## config.mk

```make
export PLATFORM = asap7
export DESIGN_NAME = led_morse_tx_flat
export DESIGN_NICKNAME = d
export VERILOG_FILES = /design/src/rtl/led_morse_tx_pkg.sv /design/src/rtl/led_morse_tx_if.sv /design/src/rtl/led_morse_tx_unit_prescaler.sv /design/src/rtl/led_morse_tx.sv /design/src/flat_wrapper.sv
export SDC_FILE = /design/constraint.sdc
export NUM_CORES = 1
export LEC_CHECK = 0
export BUFFER_PORTS_ARGS = -buffer_cell BUFx2_ASAP7_75t_R
export CAP_MARGIN = 10
export CORE_MARGIN = 2
export CORE_UTILIZATION = 38
export CORNER = TC
export CTS_BUF_LIST = BUFx4_ASAP7_75t_R BUFx8_ASAP7_75t_R
export DETAILED_ROUTE_END_ITERATION = 10
export SETUP_SLACK_MARGIN = 50.0
export SLEW_MARGIN = 10
export SYNTH_ARGS = -nofsm -noshare
export SYNTH_HDL_FRONTEND = slang
export SYNTH_HIERARCHICAL = 1
export SYNTH_MINIMUM_KEEP_SIZE = 0
export SYNTH_SLANG_ARGS = --single-unit
```

## constraint.sdc

```tcl
# times in ps, capacitances in fF
create_clock -name clk -period 420 [get_ports clk]
set_clock_uncertainty 5 [all_clocks]
set_input_delay 0 -clock clk [delete_from_list [all_inputs] [get_ports clk]]
set_output_delay 0 -clock clk [all_outputs]
set_load 0.5 [all_outputs]
```

## src/rtl/led_morse_tx_pkg.sv

```systemverilog
// Shared definitions for the LED-register Morse transmitter: FSM encoding,
// code/gap constants and the A-Z symbol lookup.
package morse_pkg;

   typedef enum logic [1:0] {
      IDLE  = 2'd0,
      MARK  = 2'd1,
      SPACE = 2'd2,
      GAP   = 2'd3
   } morse_state_t;

   localparam logic [4:0] WORD_SPACE    = 5'd26;
   localparam logic [4:0] FIRST_INVALID = 5'd27;

   localparam logic [2:0] GAP_SYMBOL = 3'd1;
   localparam logic [2:0] GAP_CHAR   = 3'd3;
   localparam logic [2:0] GAP_WORD   = 3'd7;
   localparam logic [2:0] DOT_UNITS  = 3'd1;
   localparam logic [2:0] DASH_UNITS = 3'd3;

   // Unit-counter load value for a mark; the counter holds "units remaining - 1".
   function automatic logic [2:0] mark_units_m1(input logic is_dash);
      return is_dash ? (DASH_UNITS - 3'd1) : (DOT_UNITS - 3'd1);
   endfunction

   // Returns {len[2:0], pattern[3:0]}; pattern is left-aligned, 1 = dash.
   function automatic logic [6:0] morse_lut(input logic [4:0] code);
      logic [6:0] r;
      r = 7'd0;
      case (code)
         5'd0:  r = {3'd2, 4'b0100}; // A .-
         5'd1:  r = {3'd4, 4'b1000}; // B -...
         5'd2:  r = {3'd4, 4'b1010}; // C -.-.
         5'd3:  r = {3'd3, 4'b1000}; // D -..
         5'd4:  r = {3'd1, 4'b0000}; // E .
         5'd5:  r = {3'd4, 4'b0010}; // F ..-.
         5'd6:  r = {3'd3, 4'b1100}; // G --.
         5'd7:  r = {3'd4, 4'b0000}; // H ....
         5'd8:  r = {3'd2, 4'b0000}; // I ..
         5'd9:  r = {3'd4, 4'b0111}; // J .---
         5'd10: r = {3'd3, 4'b1010}; // K -.-
         5'd11: r = {3'd4, 4'b0100}; // L .-..
         5'd12: r = {3'd2, 4'b1100}; // M --
         5'd13: r = {3'd2, 4'b1000}; // N -.
         5'd14: r = {3'd3, 4'b1110}; // O ---
         5'd15: r = {3'd4, 4'b0110}; // P .--.
         5'd16: r = {3'd4, 4'b1101}; // Q --.-
         5'd17: r = {3'd3, 4'b0100}; // R .-.
         5'd18: r = {3'd3, 4'b0000}; // S ...
         5'd19: r = {3'd1, 4'b1000}; // T -
         5'd20: r = {3'd3, 4'b0010}; // U ..-
         5'd21: r = {3'd4, 4'b0001}; // V ...-
         5'd22: r = {3'd3, 4'b0110}; // W .--
         5'd23: r = {3'd4, 4'b1001}; // X -..-
         5'd24: r = {3'd4, 4'b1011}; // Y -.--
         5'd25: r = {3'd4, 4'b1100}; // Z --..
         default: r = 7'd0;
      endcase
      return r;
   endfunction

endpackage

```

## src/rtl/led_morse_tx_if.sv

```systemverilog
// LED register bus into the transmitter and its keyed/status outputs.
interface led_morse_tx_if;
   logic [7:0] led_in;
   logic       morse_out;
   logic       busy;
   logic       done;

   modport master (output led_in, input morse_out, input busy, input done);
   modport slave  (input led_in, output morse_out, output busy, output done);
endinterface

```

## src/rtl/led_morse_tx_unit_prescaler.sv

```systemverilog
// Divides clk down to a one-cycle unit_tick every CLKS_PER_UNIT cycles;
// clear restarts the count so a new phase gets a full first unit.
module unit_prescaler #(
   parameter int CLKS_PER_UNIT = 4
) (
   input  logic clk,
   input  logic rst_n,
   input  logic clear,
   output logic unit_tick
);

   localparam int CNT_W = $clog2(CLKS_PER_UNIT + 1);
   localparam logic [CNT_W-1:0] TERMINAL = CNT_W'(CLKS_PER_UNIT - 1);

   logic [CNT_W-1:0] cnt;

   always_ff @(posedge clk or negedge rst_n) begin
      if (!rst_n) begin
         cnt <= '0;
      end else if (clear || (cnt == TERMINAL)) begin
         cnt <= '0;
      end else begin
         cnt <= cnt + 1'b1;
      end
   end

   assign unit_tick = (cnt == TERMINAL);

endmodule

```

## src/rtl/led_morse_tx.sv

```systemverilog
// Serialises a 5-bit character code, strobed in through the LED register,
// as on/off-keyed Morse on morse_out with busy/done status.
module led_morse_tx #(
   parameter int CLKS_PER_UNIT = 4
) (
   input  logic           clk,
   input  logic           rst_n,
   led_morse_tx_if.slave  bus
);
   import morse_pkg::*;

   morse_state_t state;
   logic         send_q;
   logic [2:0]   unit_cnt;
   logic [2:0]   len_q;
   logic [3:0]   pat_q;
   logic         morse_out_q;
   logic         busy_q;
   logic         done_q;

   logic [4:0]   code;
   logic [6:0]   lut;
   logic         accept;
   logic         unit_tick;
   logic         phase_end;
   logic         presc_clear;
   logic         unused_led;

   assign code       = bus.led_in[7:3];
   assign lut        = morse_lut(code);
   assign accept     = bus.led_in[2] & ~send_q & (state == IDLE);
   assign phase_end  = unit_tick & (unit_cnt == 3'd0);
   // Prescaler sits at zero while idle so the first unit after accept is full length.
   assign presc_clear = (state == IDLE) | phase_end;
   assign unused_led  = ^bus.led_in[1:0];

   unit_prescaler #(
      .CLKS_PER_UNIT (CLKS_PER_UNIT)
   ) u_prescaler (
      .clk       (clk),
      .rst_n     (rst_n),
      .clear     (presc_clear),
      .unit_tick (unit_tick)
   );

   always_ff @(posedge clk or negedge rst_n) begin
      if (!rst_n) begin
         state       <= IDLE;
         send_q      <= 1'b1;
         unit_cnt    <= 3'd0;
         len_q       <= 3'd0;
         pat_q       <= 4'd0;
         morse_out_q <= 1'b0;
         busy_q      <= 1'b0;
         done_q      <= 1'b0;
      end else begin
         send_q <= bus.led_in[2];
         done_q <= 1'b0;
         if (unit_tick && (unit_cnt != 3'd0)) begin
            unit_cnt <= unit_cnt - 3'd1;
         end

         case (state)
            IDLE: begin
               if (accept) begin
                  if (code < WORD_SPACE) begin
                     state       <= MARK;
                     len_q       <= lut[6:4];
                     pat_q       <= lut[3:0];
                     unit_cnt    <= mark_units_m1(lut[3]);
                     morse_out_q <= 1'b1;
                     busy_q      <= 1'b1;
                  end else if (code == WORD_SPACE) begin
                     state    <= GAP;
                     unit_cnt <= GAP_WORD - 3'd1;
                     busy_q   <= 1'b1;
                  end
                  // Codes FIRST_INVALID and above: strobe consumed, nothing sent.
               end
            end

            MARK: begin
               if (phase_end) begin
                  morse_out_q <= 1'b0;
                  pat_q       <= {pat_q[2:0], 1'b0};
                  len_q       <= len_q - 3'd1;
                  if (len_q > 3'd1) begin
                     state    <= SPACE;
                     unit_cnt <= GAP_SYMBOL - 3'd1;
                  end else begin
                     state    <= GAP;
                     unit_cnt <= GAP_CHAR - 3'd1;
                  end
               end
            end

            SPACE: begin
               if (phase_end) begin
                  state       <= MARK;
                  morse_out_q <= 1'b1;
                  unit_cnt    <= mark_units_m1(pat_q[3]);
               end
            end

            GAP: begin
               if (phase_end) begin
                  state  <= IDLE;
                  busy_q <= 1'b0;
                  done_q <= 1'b1;
               end
            end

            default: begin
               state       <= IDLE;
               morse_out_q <= 1'b0;
               busy_q      <= 1'b0;
            end
         endcase
      end
   end

   assign bus.morse_out = morse_out_q;
   assign bus.busy      = busy_q;
   assign bus.done      = done_q;

endmodule

```

## src/flat_wrapper.sv

```systemverilog
// flat-port wrapper written by rule: the top's interface ports become plain ports
module led_morse_tx_flat import morse_pkg::*;
#(
   parameter int CLKS_PER_UNIT = 4
)
  (clk, rst_n, bus_led_in, bus_morse_out, bus_busy, bus_done);
  led_morse_tx_if bus_i ();
  input  logic clk;
  input  logic rst_n;
  input wire logic [$bits(bus_i.led_in)-1:0] bus_led_in;
  output wire logic [$bits(bus_i.morse_out)-1:0] bus_morse_out;
  output wire logic [$bits(bus_i.busy)-1:0] bus_busy;
  output wire logic [$bits(bus_i.done)-1:0] bus_done;
  assign bus_i.led_in = bus_led_in;
  assign bus_morse_out = bus_i.morse_out;
  assign bus_busy = bus_i.busy;
  assign bus_done = bus_i.done;
  led_morse_tx #(.CLKS_PER_UNIT(CLKS_PER_UNIT)) u_core (.clk(clk), .rst_n(rst_n), .bus(bus_i));
endmodule
```

* Word level (Yosys, flattened, before mapping) *
Memory sizes are Yosys's and may differ from the RTL's.
Index checks and enable logic that the tools add are counted.
W data, S select, Z words.

storage, ports and cells
  memories kept = 1
  RAM bits = 0
  output and inout port bits = 3
  memory bits (read-only) = 224
  input bits = 10
  flip-flop bits (word level) = 19
  latch bits = 0
  logic and storage cells = 81

cells by class
  multipliers = 0
  reductions and logical operators = 12
  equal/unequal tests = 11
  shift-type cells = 0
  multiplexer cells = 38
  bitwise operators = 5
  div/mod/pow operators = 0
  order comparisons = 2
  add/sub/neg operators = 3

memory list
  memory           words  bits a word  read ports  clocked after memory_dff  wr ports  line                    text
  (no name shown)  32     7            1           0                         0         led_morse_tx_pkg.sv:30  case (code)

operator list
  cell                   number
  $mux W3                10
  $mux W2                9
  $mux W4                3
  $mux W1                10
  $reduce_and A5 Y1      2
  $pmux W3 S3            1
  $ne A2 B1 Y1 const B   4
  $pmux W2 S4            1
  $pmux W4 S2            1
  $reduce_and A4 Y1      2
  $pmux W3 S2            1
  $reduce_bool A3 Y1     2
  $sub A3 B1 Y3 const B  2
  $eq A5 B5 Y1 const B   1
  $lt A5 B5 Y1 const B   1
  $eq A2 B2 Y1 const B   2
  $reduce_bool A2 Y1     2
  $add A3 B1 Y3 const B  1
  $and A1 B1 Y1          3
  $eq A3 B2 Y1 const B   1
  $gt A3 B1 Y1 const B   1
  $logic_not A3 Y1       1
  $ne A3 B3 Y1 const B   1
  $pmux W1 S3            1
  other kinds (8)        8

* Depth between registers and ports, before layout *
  depth after elaboration = 7
  gate-level depth with buffers = 7
  mapped depth without buffers = 7

* By module *
Netlist, hierarchy kept.

by module, submodules not included
  module          instances  area an instance (µm²)  cells an instance
  led_morse_tx    1          19.012                  156
  unit_prescaler  1          1.968                   11

* Worst setup path before layout *
No wires, ideal clock.

  path kind = register -> register
  from = reg u_core.u_prescaler.cnt[0]
  to = reg u_core.len_q[1]
  clock period less this slack = 295.9 ps
  setup time = 8.5 ps
  path buffers = 0
  data required time = 406.5 ps
  stages on the path, launching flop included = 7
  arrival time = 282.4 ps
  setup slack = 124.1 ps
  path through = DFFASRHQNx1 NOR3x1 AND4x1 AND2x2 OAI21x1 OR4x1 OA211x2

between the ends
  word-level cells in the longest chain between the ends = 4

ends and longest elaborated chain
  element                      line                               text
  from (decl)                  led_morse_tx_unit_prescaler.sv:15  logic [CNT_W-1:0] cnt;
  from (signal assigned)       led_morse_tx_unit_prescaler.sv:23  cnt <= cnt + 1'b1;
  $eq A3 B2 Y1                 led_morse_tx_unit_prescaler.sv:27  assign unit_tick = (cnt == TERMINAL);
  via u_core.unit_tick         led_morse_tx.sv:24                 logic unit_tick;
  $and A1 B1 Y1                led_morse_tx.sv:32                 assign phase_end = unit_tick & (unit_cnt == 3'd0);
  $ne A2 B1 Y1 (no line)       n/a
  $reduce_and A4 Y1 (no line)  n/a
  to (signal assigned)         led_morse_tx.sv:68                 len_q <= lut[6:4];
  to (signal assigned)         led_morse_tx.sv:86                 len_q <= len_q - 3'd1;
  to (decl)                    led_morse_tx.sv:15                 logic [2:0] len_q;

The timed path passes the listed nets, and every way through them passes these cells.
A chain may end at the register's enable or synchronous reset.

* Worst setup path after layout *
Ends and elaborated chain as after synthesis.

==> reports/metrics.yaml <==
yosysTopAreaCell: "DFFASRHQNx1"
tns_ps: 0
postCtsSetupBuffers: 0
period_needed_ps: 314
max_freq_mhz: 3190
place_congestion: 0.532
critPathArrivalTime_ps: 356
grt_max_degree: 20
hold-worst-slack_ps: 3.37
yosys_warnings: 34
synthDominantCellAreaShare: 0.343
seqPwrFrac: 0.383
fin_crit_sh: 0.747
setup_viol: 0
max-cap-violations: 0
synthCells: 167
ys.flop_type: "DFFASRHQNx1"
synthDistinctLibCells: 33
post_drt_wl_per_cell_um: 1.58
power_density_nw_per_um2: 11000
wl_um: 392
finalPower_mw: 0.265
p_sw_frac: 0.383
vias: 1571
cts.sinks: 19
clkSlewWorstSetupHoldPaths_ps: 21
ant_nets: 0
die_area_um2: 131
layout.nets: 207
drive_gt1_frac: 0.311
n_fill_cell: 313
hold_buffers: 9
die_h_um: 11.4
cts_buffers: 3
yosys-top-cells-area: "DFFASRHQNx1 34%, AO21x1 6.7%, OA21x2 5.8%, NAND2x1 5.0%, OA211x2 5.0%"
final_cell_mix: "19 x BUFx2, 19 x DFFASRHQNx1, 19 x TIEHIx1, 18 x INVx1, 16 x AO21x1"
p_sw_mw: 0.101
crit_end: "u_core/len_q[1]"
worst_setup_path_start_kind: "register"
dp.cells: 235
rows: 26
drc: 0
critical_path_required_ps: 463
end_kind: "register"
antenna_cells: 0
initial_core_util: 0.407
ys_seq_area_frac: 0.343
io-pin-count: 13
hpwl_um: 294
reg2reg_depth: 6
reg2reg_slack_ps: 106
timing.rr.end: "u_core/len_q[1]"
synth-async-reset-ratio: 1.00
clk_path_buf_depth: 2
cts_tree: "done"
root_buffer: "BUFx4"
status: "finished clean"
dieWidth_um: 11.4
synth_seq_cells: 19
htree_levels: 1
p_leak_nw: 16.0
worst_pin_slew_ps: 86.3
grt-ovfl-total: 0
irDropWorstVdd_mv: 1.79
final_cells: 248
grt_pass1_wl_um: 681
holdCritPathClass: "input pin to register"
relSlewSlack: 0.730
drv_slew: 0
pwr-share-comb: 0.494
clkPwrFrac: 0.123
drt_iter0_markers: 50
startpoint: "u_core/u_prescaler/cnt[0]"
final_core_util: 0.469
synth.cell_area_um2: 21.0
drtPass1Iterations: 3
worstPathMaxFanout: 8
worst_r2r_startpoint: "u_core/u_prescaler/cnt[0]"
viasPerCell: 6.33
io_buffers: 10
finalHoldViolCount: 0
first_global_vias: 1468
internal_power_mw: 0.163
areaGrowthSynthToFinish_pct: 15.1
rsz0062_at_grt: "false"
track_usage: 0.0375
core_area_um2: 51.6
hp-start: "bus_led_in[7]"
worst-setup-path-type: "register to register"
avgSynthCellArea_um2: 0.126
cts-resized-gates: 0
insertion_delay_ps: 51
-- per-layer routing --
| metal | vias up | wire (um) | track usage |
|---|---|---|---|
| M3 | 43 | 193 | 0.0721 |
| M6 | 0 | 0 | 0 |
| M1 | 629 | - | - |
| M7 | - | 0 | 0 |
| M2 | 892 | 166 | 0.0879 |
| M4 | 7 | 23 | 0.00896 |
| M5 | 0 | 9 | 0.0135 |
-- cell usage after synthesis, types with 2 or more instances --
master,n
OR4x1,3
DFFASRHQNx1,19
BUFx2,10
NAND2x1,12
INVx1,18
OAI21x1,7
AO21x1,16
AO32x1,4
TIEHIx1,2
AO22x1,2
OA211x2,9
NOR2x1,4
OA21x2,12
OAI22x1,2
OR3x1,12
AND3x1,4
AND2x2,8
AND4x1,5
AOI21x1,3
OR2x2,2
-- registers in the layout, indices dropped and copies added (netlist names) --
name                    count
u_core/pat_q                4
u_core/len_q                3
u_core/u_prescaler/cnt      3
u_core/unit_cnt             3
u_core/state                2
u_core/bus.busy             1
u_core/bus.done             1
u_core/bus.morse_out        1
u_core/send_q               1
-- critical path: stages, from the launching register on --
cell	delay, ps
DFFASRHQNx1	78
NOR3x1	32
AND4x1	53
AND2x2	33
OAI21x1	27
OR4x1	43
OA211x2	38
-- per-stage QoR --
stage	cell area, um2	worst slack (ps)
after floorplan	21.7	124
after global placement	23.1	109
after detailed placement	23.1	108
after CTS	24.2	106
after global routing	24.2	96.7
final	24.2	106
-- cells by family after synthesis --
kind of cell	count (synthesis)	share of synthesized area
DFF	19	0.343
xor gates and xnor gates	2	0.0160
and+or+nand+nor	53	0.234
adders and majority gates	1	0.00625
other	2	0.00417
AOI/OAI and AO/OA	59	0.310
buffers and inverters	31	0.0862
-- area by class of cell --
cell class	count	area, um2	share of cell area
multi-input cells	115	11.9	0.492
flip-flops and latches	19	7.20	0.298
well taps	52	1.52	0.0628
repair buffers	20	1.47	0.0610
inverters	19	0.846	0.0350
tie cells	19	0.831	0.0344
clock buffers	4	0.408	0.0169
-- power by group through the flow --
stage / Sequential [mW] / Combinational (mW) / Clock [mW]
global route: 0.103 / 0.139 / 0.0352
finish: 0.101 / 0.131 / 0.0326
CTS: 0.102 / 0.132 / 0.0335
floorplan: 0.0974 / 0.122 / 0
detailed placement: 0.103 / 0.130 / 0
global placement: 0.103 / 0.128 / 0
-- how the worst min path moves through the flow --
stage,endpoint,slack [ps],cells past startpoint
finish,u_core/pat_q[1],3,3
global route,u_core/pat_q[0],3,3
detailed placement,u_core/send_q,2,1
CTS,u_core/pat_q[0],2,3
global placement,u_core/send_q,2,1
floorplan,u_core/send_q,-32,0
No activity file was read; power rests on OpenSTA's default activity.
